`src/rtl/hero_frame_pkg.sv`:
```
// Shared types for the hero-bus frame arbiter: beat cycle tags, the
// default-width beat struct and the arbiter state encoding.
package hero_frame_pkg;

  localparam int HERO_FRAME_DATA_W = 32;

  typedef enum logic [1:0] {
    IDLE  = 2'd0,
    VALID = 2'd1,
    DONE  = 2'd2
  } cycle_type_e;

  typedef struct packed {
    logic [HERO_FRAME_DATA_W-1:0] data;
    cycle_type_e                  cycle;
  } hero_beat_t;

  typedef enum logic [1:0] {
    ARB_IDLE   = 2'd0,
    ARB_LOCKED = 2'd1,
    ARB_DRAIN  = 2'd2
  } arb_state_e;

  // IDLE and the reserved encoding are accepted but never stored
  function automatic logic is_stored(input logic [1:0] c);
    return (c == 2'(VALID)) || (c == 2'(DONE));
  endfunction

endpackage

```
`src/rtl/hero_frame_fifo.sv`:
```
// Single-channel synchronous FIFO, power-of-two depth, with an
// extra wrap bit on each pointer to tell full from empty.
module hero_frame_fifo #(
  parameter int WIDTH = 34,
  parameter int DEPTH = 4
) (
  input  logic             clk,
  input  logic             rst_n,
  input  logic             wr_en,
  input  logic [WIDTH-1:0] wr_data,
  input  logic             rd_en,
  output logic [WIDTH-1:0] rd_data,
  output logic             full,
  output logic             empty
);

  localparam int AW = $clog2(DEPTH);

  logic [AW:0]      wp_q;
  logic [AW:0]      rp_q;
  logic [WIDTH-1:0] mem_q [DEPTH];
  logic             do_wr;
  logic             do_rd;

  assign empty = (wp_q == rp_q);
  assign full  = (wp_q[AW] != rp_q[AW]) &&
                 (wp_q[AW-1:0] == rp_q[AW-1:0]);

  assign do_wr = wr_en && !full;
  assign do_rd = rd_en && !empty;

  assign rd_data = mem_q[rp_q[AW-1:0]];

  always_ff @(posedge clk or negedge rst_n) begin
    if (!rst_n) begin
      wp_q <= '0;
      rp_q <= '0;
    end else begin
      if (do_wr) wp_q <= wp_q + 1'b1;
      if (do_rd) rp_q <= rp_q + 1'b1;
    end
  end

  // storage needs no reset; pointers define validity
  always_ff @(posedge clk) begin
    if (do_wr) mem_q[wp_q[AW-1:0]] <= wr_data;
  end

endmodule

```
`src/rtl/hero_frame_arb.sv`:
```
// N-channel hero-bus frame arbiter: per-channel FIFOs, round-robin
// frame lock, overlength truncation. Optional HERO_FRAME_ARB_STATS_EN.
module hero_frame_arb
  import hero_frame_pkg::*;
#(
  parameter int NUM_CH     = 4,
  parameter int DATA_W     = 32,
  parameter int FIFO_DEPTH = 4,
  parameter int MAX_BEATS  = 16
) (
  input  logic                         clk,
  input  logic                         rst_n,
  input  logic [NUM_CH-1:0]            in_valid,
  output logic [NUM_CH-1:0]            in_ready,
  input  logic [NUM_CH*DATA_W-1:0]     in_data,
  input  logic [NUM_CH*2-1:0]          in_cycle,
  output logic                         out_valid,
  input  logic                         out_ready,
  output logic [DATA_W-1:0]            out_data,
  output logic [1:0]                   out_cycle,
  output logic [$clog2(NUM_CH)-1:0]    out_ch,
  output logic [$clog2(MAX_BEATS)-1:0] out_beat_idx,
  output logic                         err_overlen,
`ifdef HERO_FRAME_ARB_STATS_EN
  input  logic                         stat_clr,
  output logic [NUM_CH*16-1:0]         stat_frames,
`endif
  output logic [$clog2(NUM_CH)-1:0]    err_ch
);

  localparam int CH_W = $clog2(NUM_CH);
  localparam int BI_W = $clog2(MAX_BEATS);

  typedef struct packed {
    logic [DATA_W-1:0] data;
    cycle_type_e       cycle;
  } beat_t;

  arb_state_e       state_q, state_d;
  logic [CH_W-1:0]  rr_q, rr_d;
  logic [CH_W-1:0]  ch_q, ch_d;
  logic [BI_W-1:0]  idx_q, idx_d;
  logic             err_q, err_d;
  logic [CH_W-1:0]  errch_q, errch_d;
  logic             rdy_q;

  logic [NUM_CH-1:0] full;
  logic [NUM_CH-1:0] empty;
  logic [NUM_CH-1:0] wr_en;
  logic [NUM_CH-1:0] rd_en;
  beat_t             wr_b [NUM_CH];
  beat_t             rd_b [NUM_CH];

  beat_t            head;
  logic             found;
  logic [CH_W-1:0]  gnt;
  logic             trunc;
  logic             ov;
  logic [DATA_W-1:0] od;
  cycle_type_e      oc;

  for (genvar c = 0; c < NUM_CH; c++) begin : g_ch
    assign in_ready[c] = rdy_q & ~full[c];
    assign wr_b[c] = '{
      data:  in_data[c*DATA_W +: DATA_W],
      cycle: cycle_type_e'(in_cycle[c*2 +: 2])
    };
    assign wr_en[c] = in_valid[c] & in_ready[c] &
                      is_stored(in_cycle[c*2 +: 2]);

    hero_frame_fifo #(
      .WIDTH ($bits(beat_t)),
      .DEPTH (FIFO_DEPTH)
    ) u_fifo (
      .clk     (clk),
      .rst_n   (rst_n),
      .wr_en   (wr_en[c]),
      .wr_data (wr_b[c]),
      .rd_en   (rd_en[c]),
      .rd_data (rd_b[c]),
      .full    (full[c]),
      .empty   (empty[c])
    );
  end

  // first non-empty channel at or after rr_q, wrapping
  always_comb begin
    int j;
    j     = 0;
    found = 1'b0;
    gnt   = '0;
    for (int i = 0; i < NUM_CH; i++) begin
      j = int'(rr_q) + i;
      if (j >= NUM_CH) j = j - NUM_CH;
      if (!found && !empty[j]) begin
        found = 1'b1;
        gnt   = CH_W'(j);
      end
    end
  end

  always_comb begin
    state_d = state_q;
    rr_d    = rr_q;
    ch_d    = ch_q;
    idx_d   = idx_q;
    err_d   = 1'b0;
    errch_d = errch_q;
    rd_en   = '0;
    ov      = 1'b0;
    od      = '0;
    oc      = IDLE;
    trunc   = 1'b0;
    head    = rd_b[ch_q];
    unique case (state_q)
      ARB_IDLE: begin
        if (found) begin
          state_d = ARB_LOCKED;
          ch_d    = gnt;
          idx_d   = '0;
          rr_d    = (gnt == CH_W'(NUM_CH-1)) ? '0 : gnt + 1'b1;
        end
      end
      ARB_LOCKED: begin
        ov    = !empty[ch_q];
        trunc = (idx_q == BI_W'(MAX_BEATS-1)) &&
                (head.cycle == VALID);
        if (ov) begin
          od = head.data;
          oc = trunc ? DONE : head.cycle;
        end
        if (ov && out_ready) begin
          rd_en[ch_q] = 1'b1;
          if (trunc) begin
            err_d   = 1'b1;
            errch_d = ch_q;
            state_d = ARB_DRAIN;
          end else if (head.cycle == DONE) begin
            state_d = ARB_IDLE;
          end else begin
            idx_d = idx_q + 1'b1;
          end
        end
      end
      ARB_DRAIN: begin
        if (!empty[ch_q]) begin
          rd_en[ch_q] = 1'b1;
          if (head.cycle == DONE) state_d = ARB_IDLE;
        end
      end
      default: state_d = ARB_IDLE;
    endcase
  end

  always_ff @(posedge clk or negedge rst_n) begin
    if (!rst_n) begin
      state_q <= ARB_IDLE;
      rr_q    <= '0;
      ch_q    <= '0;
      idx_q   <= '0;
      err_q   <= 1'b0;
      errch_q <= '0;
      rdy_q   <= 1'b0;
    end else begin
      state_q <= state_d;
      rr_q    <= rr_d;
      ch_q    <= ch_d;
      idx_q   <= idx_d;
      err_q   <= err_d;
      errch_q <= errch_d;
      rdy_q   <= 1'b1;
    end
  end

  assign out_valid    = ov;
  assign out_data     = od;
  assign out_cycle    = oc;
  assign out_ch       = ch_q;
  assign out_beat_idx = idx_q;
  assign err_overlen  = err_q;
  assign err_ch       = errch_q;

`ifdef HERO_FRAME_ARB_STATS_EN
  logic frame_done;
  assign frame_done = ov && out_ready && (oc == DONE);

  for (genvar c = 0; c < NUM_CH; c++) begin : g_stat
    logic [15:0] cnt_q;
    always_ff @(posedge clk or negedge rst_n) begin
      if (!rst_n) begin
        cnt_q <= '0;
      end else if (stat_clr) begin
        cnt_q <= '0;
      end else if (frame_done && ch_q == CH_W'(c) &&
                   cnt_q != 16'hFFFF) begin
        cnt_q <= cnt_q + 16'd1;
      end
    end
    assign stat_frames[c*16 +: 16] = cnt_q;
  end
`endif

endmodule

```
`config.mk`:
```
export PLATFORM = ihp-sg13g2
export DESIGN_NAME = hero_frame_arb
export DESIGN_NICKNAME = d
export VERILOG_FILES = /design/src/rtl/hero_frame_pkg.sv /design/src/rtl/hero_frame_fifo.sv /design/src/rtl/hero_frame_arb.sv
export SDC_FILE = /design/constraint.sdc
export NUM_CORES = 1
export LEC_CHECK = 0
export BUFFER_PORTS_ARGS = -buffer_cell sg13g2_buf_2
export CAP_MARGIN = 20
export CORE_MARGIN = 24
export CORE_UTILIZATION = 66
export CTS_BUF_LIST = sg13g2_buf_8
export DETAILED_ROUTE_END_ITERATION = 7
export HOLD_SLACK_MARGIN = 0.05
export PLACE_DENSITY = 0.95
export SYNTH_ARGS = -nofsm -noshare
export SYNTH_HDL_FRONTEND = slang
export SYNTH_SLANG_ARGS = --single-unit
```
`constraint.sdc`:
```
create_clock -name clk -period 3.3 [get_ports clk]
set_clock_uncertainty 0.1 [all_clocks]
set_input_delay 0.66 -clock clk [delete_from_list [all_inputs] [get_ports clk]]
set_output_delay 0.66 -clock clk [all_outputs]
set_load 0.01 [all_outputs]
```
==> impl.org, run 1 <==
** Min path
- Worst Hold Launch :: g_ch[2].u_fifo.rp_q[2]$_DFFE_PN0P_
- Worst hold path class :: flop to flop
- Depth of the worst hold-timing path :: 1
- The worst hold path terminates at g_ch[2].u_fifo.rp_q[2]$_DFFE_PN0P_.

** STA
- Setup repair after global routing left no endpoint under its margin.
- Headroom to the max-slew limit came out at 0.720.
- Worst Max-Slew Pin Slew :: 702 ps
- The count of pins over their slew limit was 0.
- Period minus WS final :: 3060 ps
- Derived from the worst setup path, the maximum achievable clock frequency is 327 MHz.
- Setup violations remaining at the end of the flow were counted as 0.
- After routing, the total negative slack on setup checks comes to 0 ps.
- The max-fanout violation count is 1.
- Final hold vios :: 0
- Period utilisation layout :: 0.928

** Logic synthesis
- Of the post-synthesis cell area, the dominant cell type holds 0.574.
- Library cell occupying the most area in the post-synthesis netlist :: dfrbpq_1
- By area, the combinational part of the netlist is dominated by multiplexers.
- Synthesis produced a netlist whose cell count is 1,681.
- Dominant cell by count in the synthesized netlist :: dfrbpq_1
- Of the synthesized area, sequential elements account for 0.574.
- Mapped cell area :: 49,700 µm²
- Per-instance average area after synthesis :: 29.6 µm²
- Post-synthesis compound-gate area fraction :: 0.00752
- Most area-consuming cells after synthesis :: dfrbpq_1, mux2_1, mux4_1
- Measured against the total synthesized area, the mux share comes to 0.328.
- Fraction of synthesized cell area in xor and xnor cells :: 0.0120
- For this run, the leading register cell type out of synthesis is dfrbpq_1.
- Simple-Gate Fraction of Synth Area :: 0.0264
- Counting flops and latches in the post-synthesis netlist gives 582.
- The commonest cells after synthesis are dfrbpq_1, mux2_1, mux4_1.
- For this run, the number of Yosys warnings is 1.
- The netlist uses 36 different library cells.

** Route
- In the routed layout, each cell is associated on average with a via count of 6.43.
- Post-DRT Antenna Nets :: 0
- Summed over all layers, the routed wires come to 94,100 µm.
- DRC violation count after routing :: 0
- Detailed-routed wire length on Metal4 :: 3110 µm
- After detailed routing, the Metal3 layer carries 39,800 µm of wire.
- For this run, the detailed router's first-pass iteration total came to 5.
- Dividing the detail-routed wire length by the instance count gives 37.4 µm.
- Metal2 layer wirelength in the final routing :: 51,000 µm
- Detailed Route Iter0 Violations :: 891
- Across all layers, the routed design uses 16,178 vias.

** Placed design
- HPWL Detailed :: 72,200 µm
- Port buffer count :: 190
- In this run the cell area measured after placement is 54,000 µm².
- The congestion estimate from routability-driven global placement came to 0.503.

** Worst setup path
- The worst setup path is captured at an output pin.
- Worst r2r src :: g_ch[2].u_fifo.rp_q[0]$_DFFE_PN0P_
- The largest individual stage delay along the critical path comes from the cell dfrbpq_1.
- Highest fanout seen on the critical path :: 8
- Crit path arrival time :: 2300 ps
- Series of cell instances along the critical path :: xnor2_1 -> nand3b_1 -> mux4_1 -> nand2b_2 -> buf_2 -> buf_1 -> nor2b_1 -> buf_2
- Worst-case register-to-register setup slack :: 940 ps
- Slowest Stage Delay on Critical Path :: 360 ps
- Startpoint kind of the worst setup timing path :: flop
- The worst register-to-register path ends at g_ch[2].u_fifo.mem_q[1][32]$_DFFE_PP_.
- Required time reported for the critical path endpoint :: 2540 ps
- In this design, the critical path's most frequently occurring cell is buf_2.
- Worst Path Class, Setup :: flop to output pin
- The worst register-to-register path has a depth of 7.

** Clock tree
- Register clock-pin slew on the reported worst setup and hold paths :: 30 ps
- Once the clock tree was built, the setup fixing pass inserted 0 buffers.
- Number of cells upsized or downsized after cts :: 0
- The later pin in the worst-skew pair is clocked with a latency of 350 ps.
- In this run the number of H-tree levels came out at 4.
- Library cell used as clock root buffer :: buf_8
- TritonCTS buffer count :: 90
- In this run the deepest clock path goes through 3 buffers.
- The clock net in this run drives a total of 582 sinks.
- CTS tree :: built
- Count of hold-fix buffers inserted at cts :: 0

** Floorplan
- The initial utilization of the core area, before any placement, comes to 0.676.
- Core Box Area :: 73,600 µm²
- The die covers 104,000 µm².
- Chip Width :: 322 µm
- Num tapcells :: 0
- Top-Level Pins :: 191
- The floorplan has 71 rows.
- The die is 322 µm tall.

** Pwr
- Leakage power total :: 1520 nW
- Across the VDD grid, the largest voltage drop is 5.67 mV.
- Power spread over the standard cell area amounts to 502 nW/µm².
- Internal power summed over all cells :: 21.6 mW
- The share of total power dissipated in combinational logic is 0.307.
- Of the total power, the share spent switching nets is 0.235.
- Clock power frac :: 0.138
- Total net switching power :: 6.65 mW
- Sequential fraction of design power :: 0.556

** Layout
- Area of the multi-input gates :: 18,600 µm²
- Layout net count :: 2,653
- The number of antenna diodes in the final layout is 0.
- Layout cell share with drive strength beyond 1 :: 0.125
- Area overhead of the layout relative to synthesis :: 13.3%
- Non-Filler Cell Area, Final :: 56,300 µm²
- Fill cells in the final layout number 2,528.
- Layout Utilization :: 0.765
- Storage element area :: 28,500 µm²

** Global route
- The first global-routing pass estimated 140,000 µm of wire.
- Across every metal layer, demand over resource in global routing totals 0.117.
- Total global routing overflow :: 0
- Pin count of the biggest net entering global routing :: 17
- Number of antenna violations at the first check in global routing :: 0
- The via count of the first global-routing pass was 17,471.

** Status
- The checks that failed: fanout limit.
- The run finished, with violations left.

** Flow run
- Across the run, the number of max-cap violations was 0.
[stage by stage]
step	cells	hold slack, ps	total power [mW]	worst slack (ps)
floorplan	2225	164	21.9	1270
global placement	2418	177	23.8	645
detailed placement	2418	182	24.3	516
CTS	2516	194	28.2	107
global route	2516	206	29.3	80.0
finish	2516	192	28.2	239
[worst max-delay path: cells and delay by family, from the launching register on]
family / cells / cell delay, ps
xor gates and xnor gates: 1 / 170
buffers and inverters: 3 / 470
DFF: 1 / 360
muxes: 1 / 360
and+or+nand+nor: 3 / 590
[worst max path at each step]
stage	to	startpoint	slack (ps)	depth (start not counted)
3_3_place_gp	out_data[5]	g_ch[0].u_fifo.rp_q[0]$_DFFE_PN0P_	650	8
4_1_cts	out_data[3]	g_ch[0].u_fifo.rp_q[0]$_DFFE_PN0P_	110	8
2_1_floorplan	out_data[10]	g_ch[2].u_fifo.rp_q[0]$_DFFE_PN0P_	1270	5
6_report	out_data[3]	g_ch[0].u_fifo.rp_q[0]$_DFFE_PN0P_	240	8
3_5_place_dp	out_data[3]	g_ch[0].u_fifo.rp_q[0]$_DFFE_PN0P_	520	8
5_1_grt	out_data[8]	g_ch[0].u_fifo.rp_q[0]$_DFFE_PN0P_	80	8
[per-layer routing]
layer	vias to the layer above	share of wire	track usage
Metal5	-	0.0014	0.000330
Metal4	12	0.033	0.00282
Metal3	436	0.42	0.179
Metal2	7754	0.54	0.298
Metal1	7976	-	-
[power by group through the flow]
| stage | clock network (mW) | registers, mW | logic (mW) |
|---|---|---|---|
| 6_report | 3.89 | 15.7 | 8.66 |
| 5_1_grt | 4.14 | 15.9 | 9.23 |
| 4_1_cts | 3.89 | 15.7 | 8.66 |
| 3_5_place_dp | 0 | 15.8 | 8.53 |
| 3_3_place_gp | 0 | 15.5 | 8.31 |
| 2_1_floorplan | 0 | 15.1 | 6.80 |
[logic make-up (layout without fill, tap and decap cells)]
| family | after synthesis | in the layout |
|---|---|---|
| AND/OR/NAND/NOR | 143 | 143 |
| other | 1 | 545 |
| buffers and inverters | 162 | 453 |
| flip-flops | 582 | 582 |
| AO/OA/AOI/OAI | 37 | 37 |
| XOR/XNOR | 41 | 41 |
| multiplexers | 715 | 715 |
[cell usage in the layout (no fill, tap or decap), types with 2 or more instances in the layout]
| cell type | count |
|---|---|
| mux2_1 | 548 |
| nand2b_1 | 5 |
| dfrbpq_1 | 582 |
| xor2_1 | 16 |
| buf_2 | 202 |
| or4_1 | 3 |
| nor3_1 | 2 |
| or3_1 | 2 |
| xnor2_1 | 25 |
| nand2_1 | 19 |
| nand3b_1 | 3 |
| nor2_1 | 29 |
| o21ai_1 | 8 |
| nor2b_1 | 35 |
| a21o_1 | 3 |
| inv_2 | 2 |
| a21oi_1 | 17 |
| nand3_1 | 17 |
| buf_1 | 131 |
| a22oi_1 | 6 |
| a21oi_2 | 2 |
| tiehi | 545 |
| nand4_1 | 7 |
| buf_8 | 97 |
| inv_1 | 19 |
| nor3_2 | 4 |
| nor2_2 | 2 |
| mux4_1 | 167 |
| buf_4 | 2 |
| and2_1 | 10 |
[registers in the layout, indices dropped and copies added, names as in the netlist, 2 cells and up]
name / flops
g_ch.u_fifo.mem_q: 544
g_ch.u_fifo.rp_q: 12
g_ch.u_fifo.wp_q: 12
out_beat_idx: 4
err_ch: 2
out_ch: 2
rr_q: 2
state_q: 2
[final cells by class]
type / instances / share of cell area
Inverter: 20 / 0.00197
Timing Repair Buffer: 335 / 0.0500
Clock buffer: 97 / 0.0407
Multi-Input combinational cell: 936 / 0.330
Clock inverter: 1 / 0.000129
Sequential cell: 582 / 0.507
Tie cell: 545 / 0.0703
Note: power is estimated with default switching activity, not from simulation.
==> run 2: changes to the inputs <==
--- a/config.mk
+++ b/config.mk
@@ -7,7 +7,7 @@
 export LEC_CHECK = 0
 export BUFFER_PORTS_ARGS = -buffer_cell sg13g2_buf_2
 export CAP_MARGIN = 20
-export CORE_MARGIN = 24
+export CORE_MARGIN = 20
 export CORE_UTILIZATION = 66
 export CTS_BUF_LIST = sg13g2_buf_8
 export DETAILED_ROUTE_END_ITERATION = 7
==> run 2 against run 1 <==
Net effect: the flow still finishes with violations (fanout limit); count of clock-buffer cells in the layout stayed put; global-route usage is 0.66 points higher; fmax is 0.99% lower; register-to-register slack better by 60 ps; flip-flop and latch count stayed put; largest cell class unchanged.
==> impl.org, run 2 (same netlist as run 1, synthesis figures left out) <==
** Clock tree
- Register clock-pin slew on the reported worst setup and hold paths :: 40 ps
- Count of hold-fix buffers inserted at cts :: 0
- Library cell used as clock root buffer :: buf_8
- For this design, the sink count on the clock tree is 582.
- The H-tree generated during clock tree synthesis spans 4 levels.
- The number of setup buffers added after CTS is 0.
- TritonCTS built the clock tree.
- For the worst-skew pair, the clock arrives at the later sink with an insertion delay of 360 ps.
- Buffers inserted during clock tree synthesis total 90.
- Maximum clock path buffer count :: 3
- Post-CTS repair changed the size of 0 cells.

** Floorplan
- Num tapcells :: 0
- For this configuration, the core starts out at a cell density of 0.676.
- After floorplanning, the core was divided into 71 placement rows.
- Die Outline Area :: 98,800 µm²
- The core region is 73,600 µm².
- Pin placement for this block handled 191 I/O pins.
- Measured along the x axis, the die boundary spans 314 µm.
- Die Y-Extent :: 314 µm

** Layout
- The area growth from synthesis to layout is 13.4%.
- Layout net count :: 2,659
- Number of antenna repair diodes :: 0
- Leading cell type in the layout, fill and taps excluded :: dfrbpq_1
- In the layout the commonest cells are dfrbpq_1, mux2_1, tiehi.
- The register with the most flip-flops in the layout has 544 of them.
- Once layout is done, the placed cells without fillers occupy 56,300 µm².
- Of the cells placed in the final design, the portion with a size suffix greater than 1 is 0.128.
- Counting the fill cells in the layout gives 2,564.
- Measured on the finished design, the core utilization comes to 0.766.

** Worst setup path
- The kind of cell with the highest combined delay along the critical path is simple AND/OR/NAND/NOR gates.
- By instance count, the cell type seen most on the critical path is buf_2.
- Worst Path Class, Setup :: flop to output pin
- The worst setup path is captured at an output pin.
- Slowest Stage Delay on Critical Path :: 340 ps
- Together, buffers and inverters on the worst path number 3.
- Startpoint kind of the worst setup timing path :: flop
- At the worst endpoint, the arrival time is 2330 ps.
- Series of cell instances along the critical path :: xnor2_1 -> nand3b_1 -> mux4_1 -> nand2b_1 -> buf_2 -> buf_2 -> nor2b_1 -> buf_2
- Highest fanout seen on the critical path :: 8
- For the worst setup path, the data required time is 2540 ps.
- Among all stages on the critical path, the largest delay is contributed by mux4_1.

** Global route
- Total global routing track utilization :: 0.124
- The number of antenna violations at the first check in global routing was 0.
- Entering global routing, the biggest net connects 17 pins.
- For this run the aggregate overflow at the end of global routing stands at 0.
- Global-route wire length before repair :: 140,000 µm
- Via count of the first global-routing pass :: 17,412

** Route
- Metal2 layer wirelength in the final routing :: 52,500 µm
- In this run the remaining antenna-violating nets after routing total 0.
- Wire segments on Metal3 add up to 39,600 µm in the final route.
- Via count :: 16,222
- Dividing the detail-routed wire length by the instance count gives 37.6 µm.
- Total wirelength of the detailed-routed design :: 94,900 µm
- Detailed Route Iter0 Violations :: 1,004
- Via count normalized by instance count :: 6.43
- DRC violation count after routing :: 0
- The first detailed-routing pass ran for 5 iterations.
- Detailed routing placed a total of 2680 µm of wire on Metal4.

** Status
- The final reports fail on fanout limit.
- Result of the run :: finished with violations

** STA
- Setup repair after global routing left no endpoint under its margin.
- Maximum frequency from static timing analysis :: 323 MHz
- The number of hold violations in the final report came to 0.
- At the pin with the least slew margin, the transition time is 678 ps.
- The worst path in the final design needs a cycle of 3090 ps, including I/O delays and setup.
- The count of pins over their slew limit was 0.
- Max-Slew Margin vs Limit :: 0.730
- In the finished design, the share of the clock period the worst path needs comes to 0.937.
- Setup total negative slack on the finished layout was measured at 0 ps.
- Setup violations remaining at the end of the flow were counted as 0.
- Hold timing on the final database bottoms out at a slack of 189 ps.
- The max-fanout violation count is 1.

** Pwr
- In this run the static leakage power is 1510 nW.
- Dividing total power by cell area gives a power density of 502 nW/µm².
- The worst-case IR drop observed on VDD is 6.99 mV.
- Design Power :: 28.3 mW

** Placed design
- The congestion estimate from routability-driven global placement came to 0.509.
- HPWL Detailed :: 72,000 µm
- DP Area :: 54,100 µm²
- Port buffer count :: 190

** Flow run
- Across the run, the number of max-cap violations was 0.

** Min path
- In this run the worst hold path is classified as flop to flop.
==> run 2: final timing paths <==
kind	from	endpoint	slack [ps]	cells after the start
setup / recovery	g_ch[0].u_fifo.rp_q[0]$_DFFE_PN0P_	out_data[1]	210	8
hold / removal	g_ch[2].u_fifo.rp_q[2]$_DFFE_PN0P_	g_ch[2].u_fifo.rp_q[2]$_DFFE_PN0P_	190	1
setup reg to reg	g_ch[3].u_fifo.rp_q[1]$_DFFE_PN0P_	out_beat_idx[1]$_DFFE_PN0P_	1000	8
hold reg to reg	g_ch[2].u_fifo.rp_q[2]$_DFFE_PN0P_	g_ch[2].u_fifo.rp_q[2]$_DFFE_PN0P_	190	1
max in group asynchronous	rst_n	g_ch[0].u_fifo.wp_q[2]$_DFFE_PN0P_	2050	3
min in group asynchronous	rst_n	state_q[0]$_DFFE_PN0P_	440	1
==> run 2: power by group <==
group | switching, mW | internal (mW) | total [mW]
Combinational | 3.54 | 5.15 | 8.69
Sequential | 1.41 | 14.3 | 15.7
Clock | 1.72 | 2.16 | 3.88
==> run 2: worst reg2reg max path: stages, from the launching register on <==
cell and delay, ps:
dfrbpq_1 190, buf_1 260, buf_1 300, mux4_1 210, a221oi_1 280, mux2_1 220
a22oi_1 300, mux2_1 250, nand2b_1 90
==> run 2: layout make-up <==
class / count / area, µm² / share of cell area
Sequential cell: 582 / 28500 / 0.506
Multi-Input combinational cell: 936 / 18600 / 0.330
Tie cell: 545 / 3960 / 0.0702
Timing Repair Buffer: 341 / 2890 / 0.0513
Clock buffer: 97 / 2290 / 0.0406
Inverter: 20 / 111 / 0.00196
Clock inverter: 1 / 7.26 / 0.000129
==> run 2: metal layers <==
layer | up-vias | GRT usage | share of wire
Metal3 | 385 | 0.186 | 0.42
Metal4 | 8 | 0.00298 | 0.028
Metal2 | 7831 | 0.319 | 0.55
Metal5 | - | 0 | 0.00077
Metal1 | 7998 | - | -
==> run 2: per-stage QoR <==
stage | instances | setup WS [ps]
final | 2522 | 208
after detailed placement | 2424 | 614
after global placement | 2424 | 743
after floorplan | 2225 | 1270
after global routing | 2522 | 9.02
after CTS | 2522 | 189
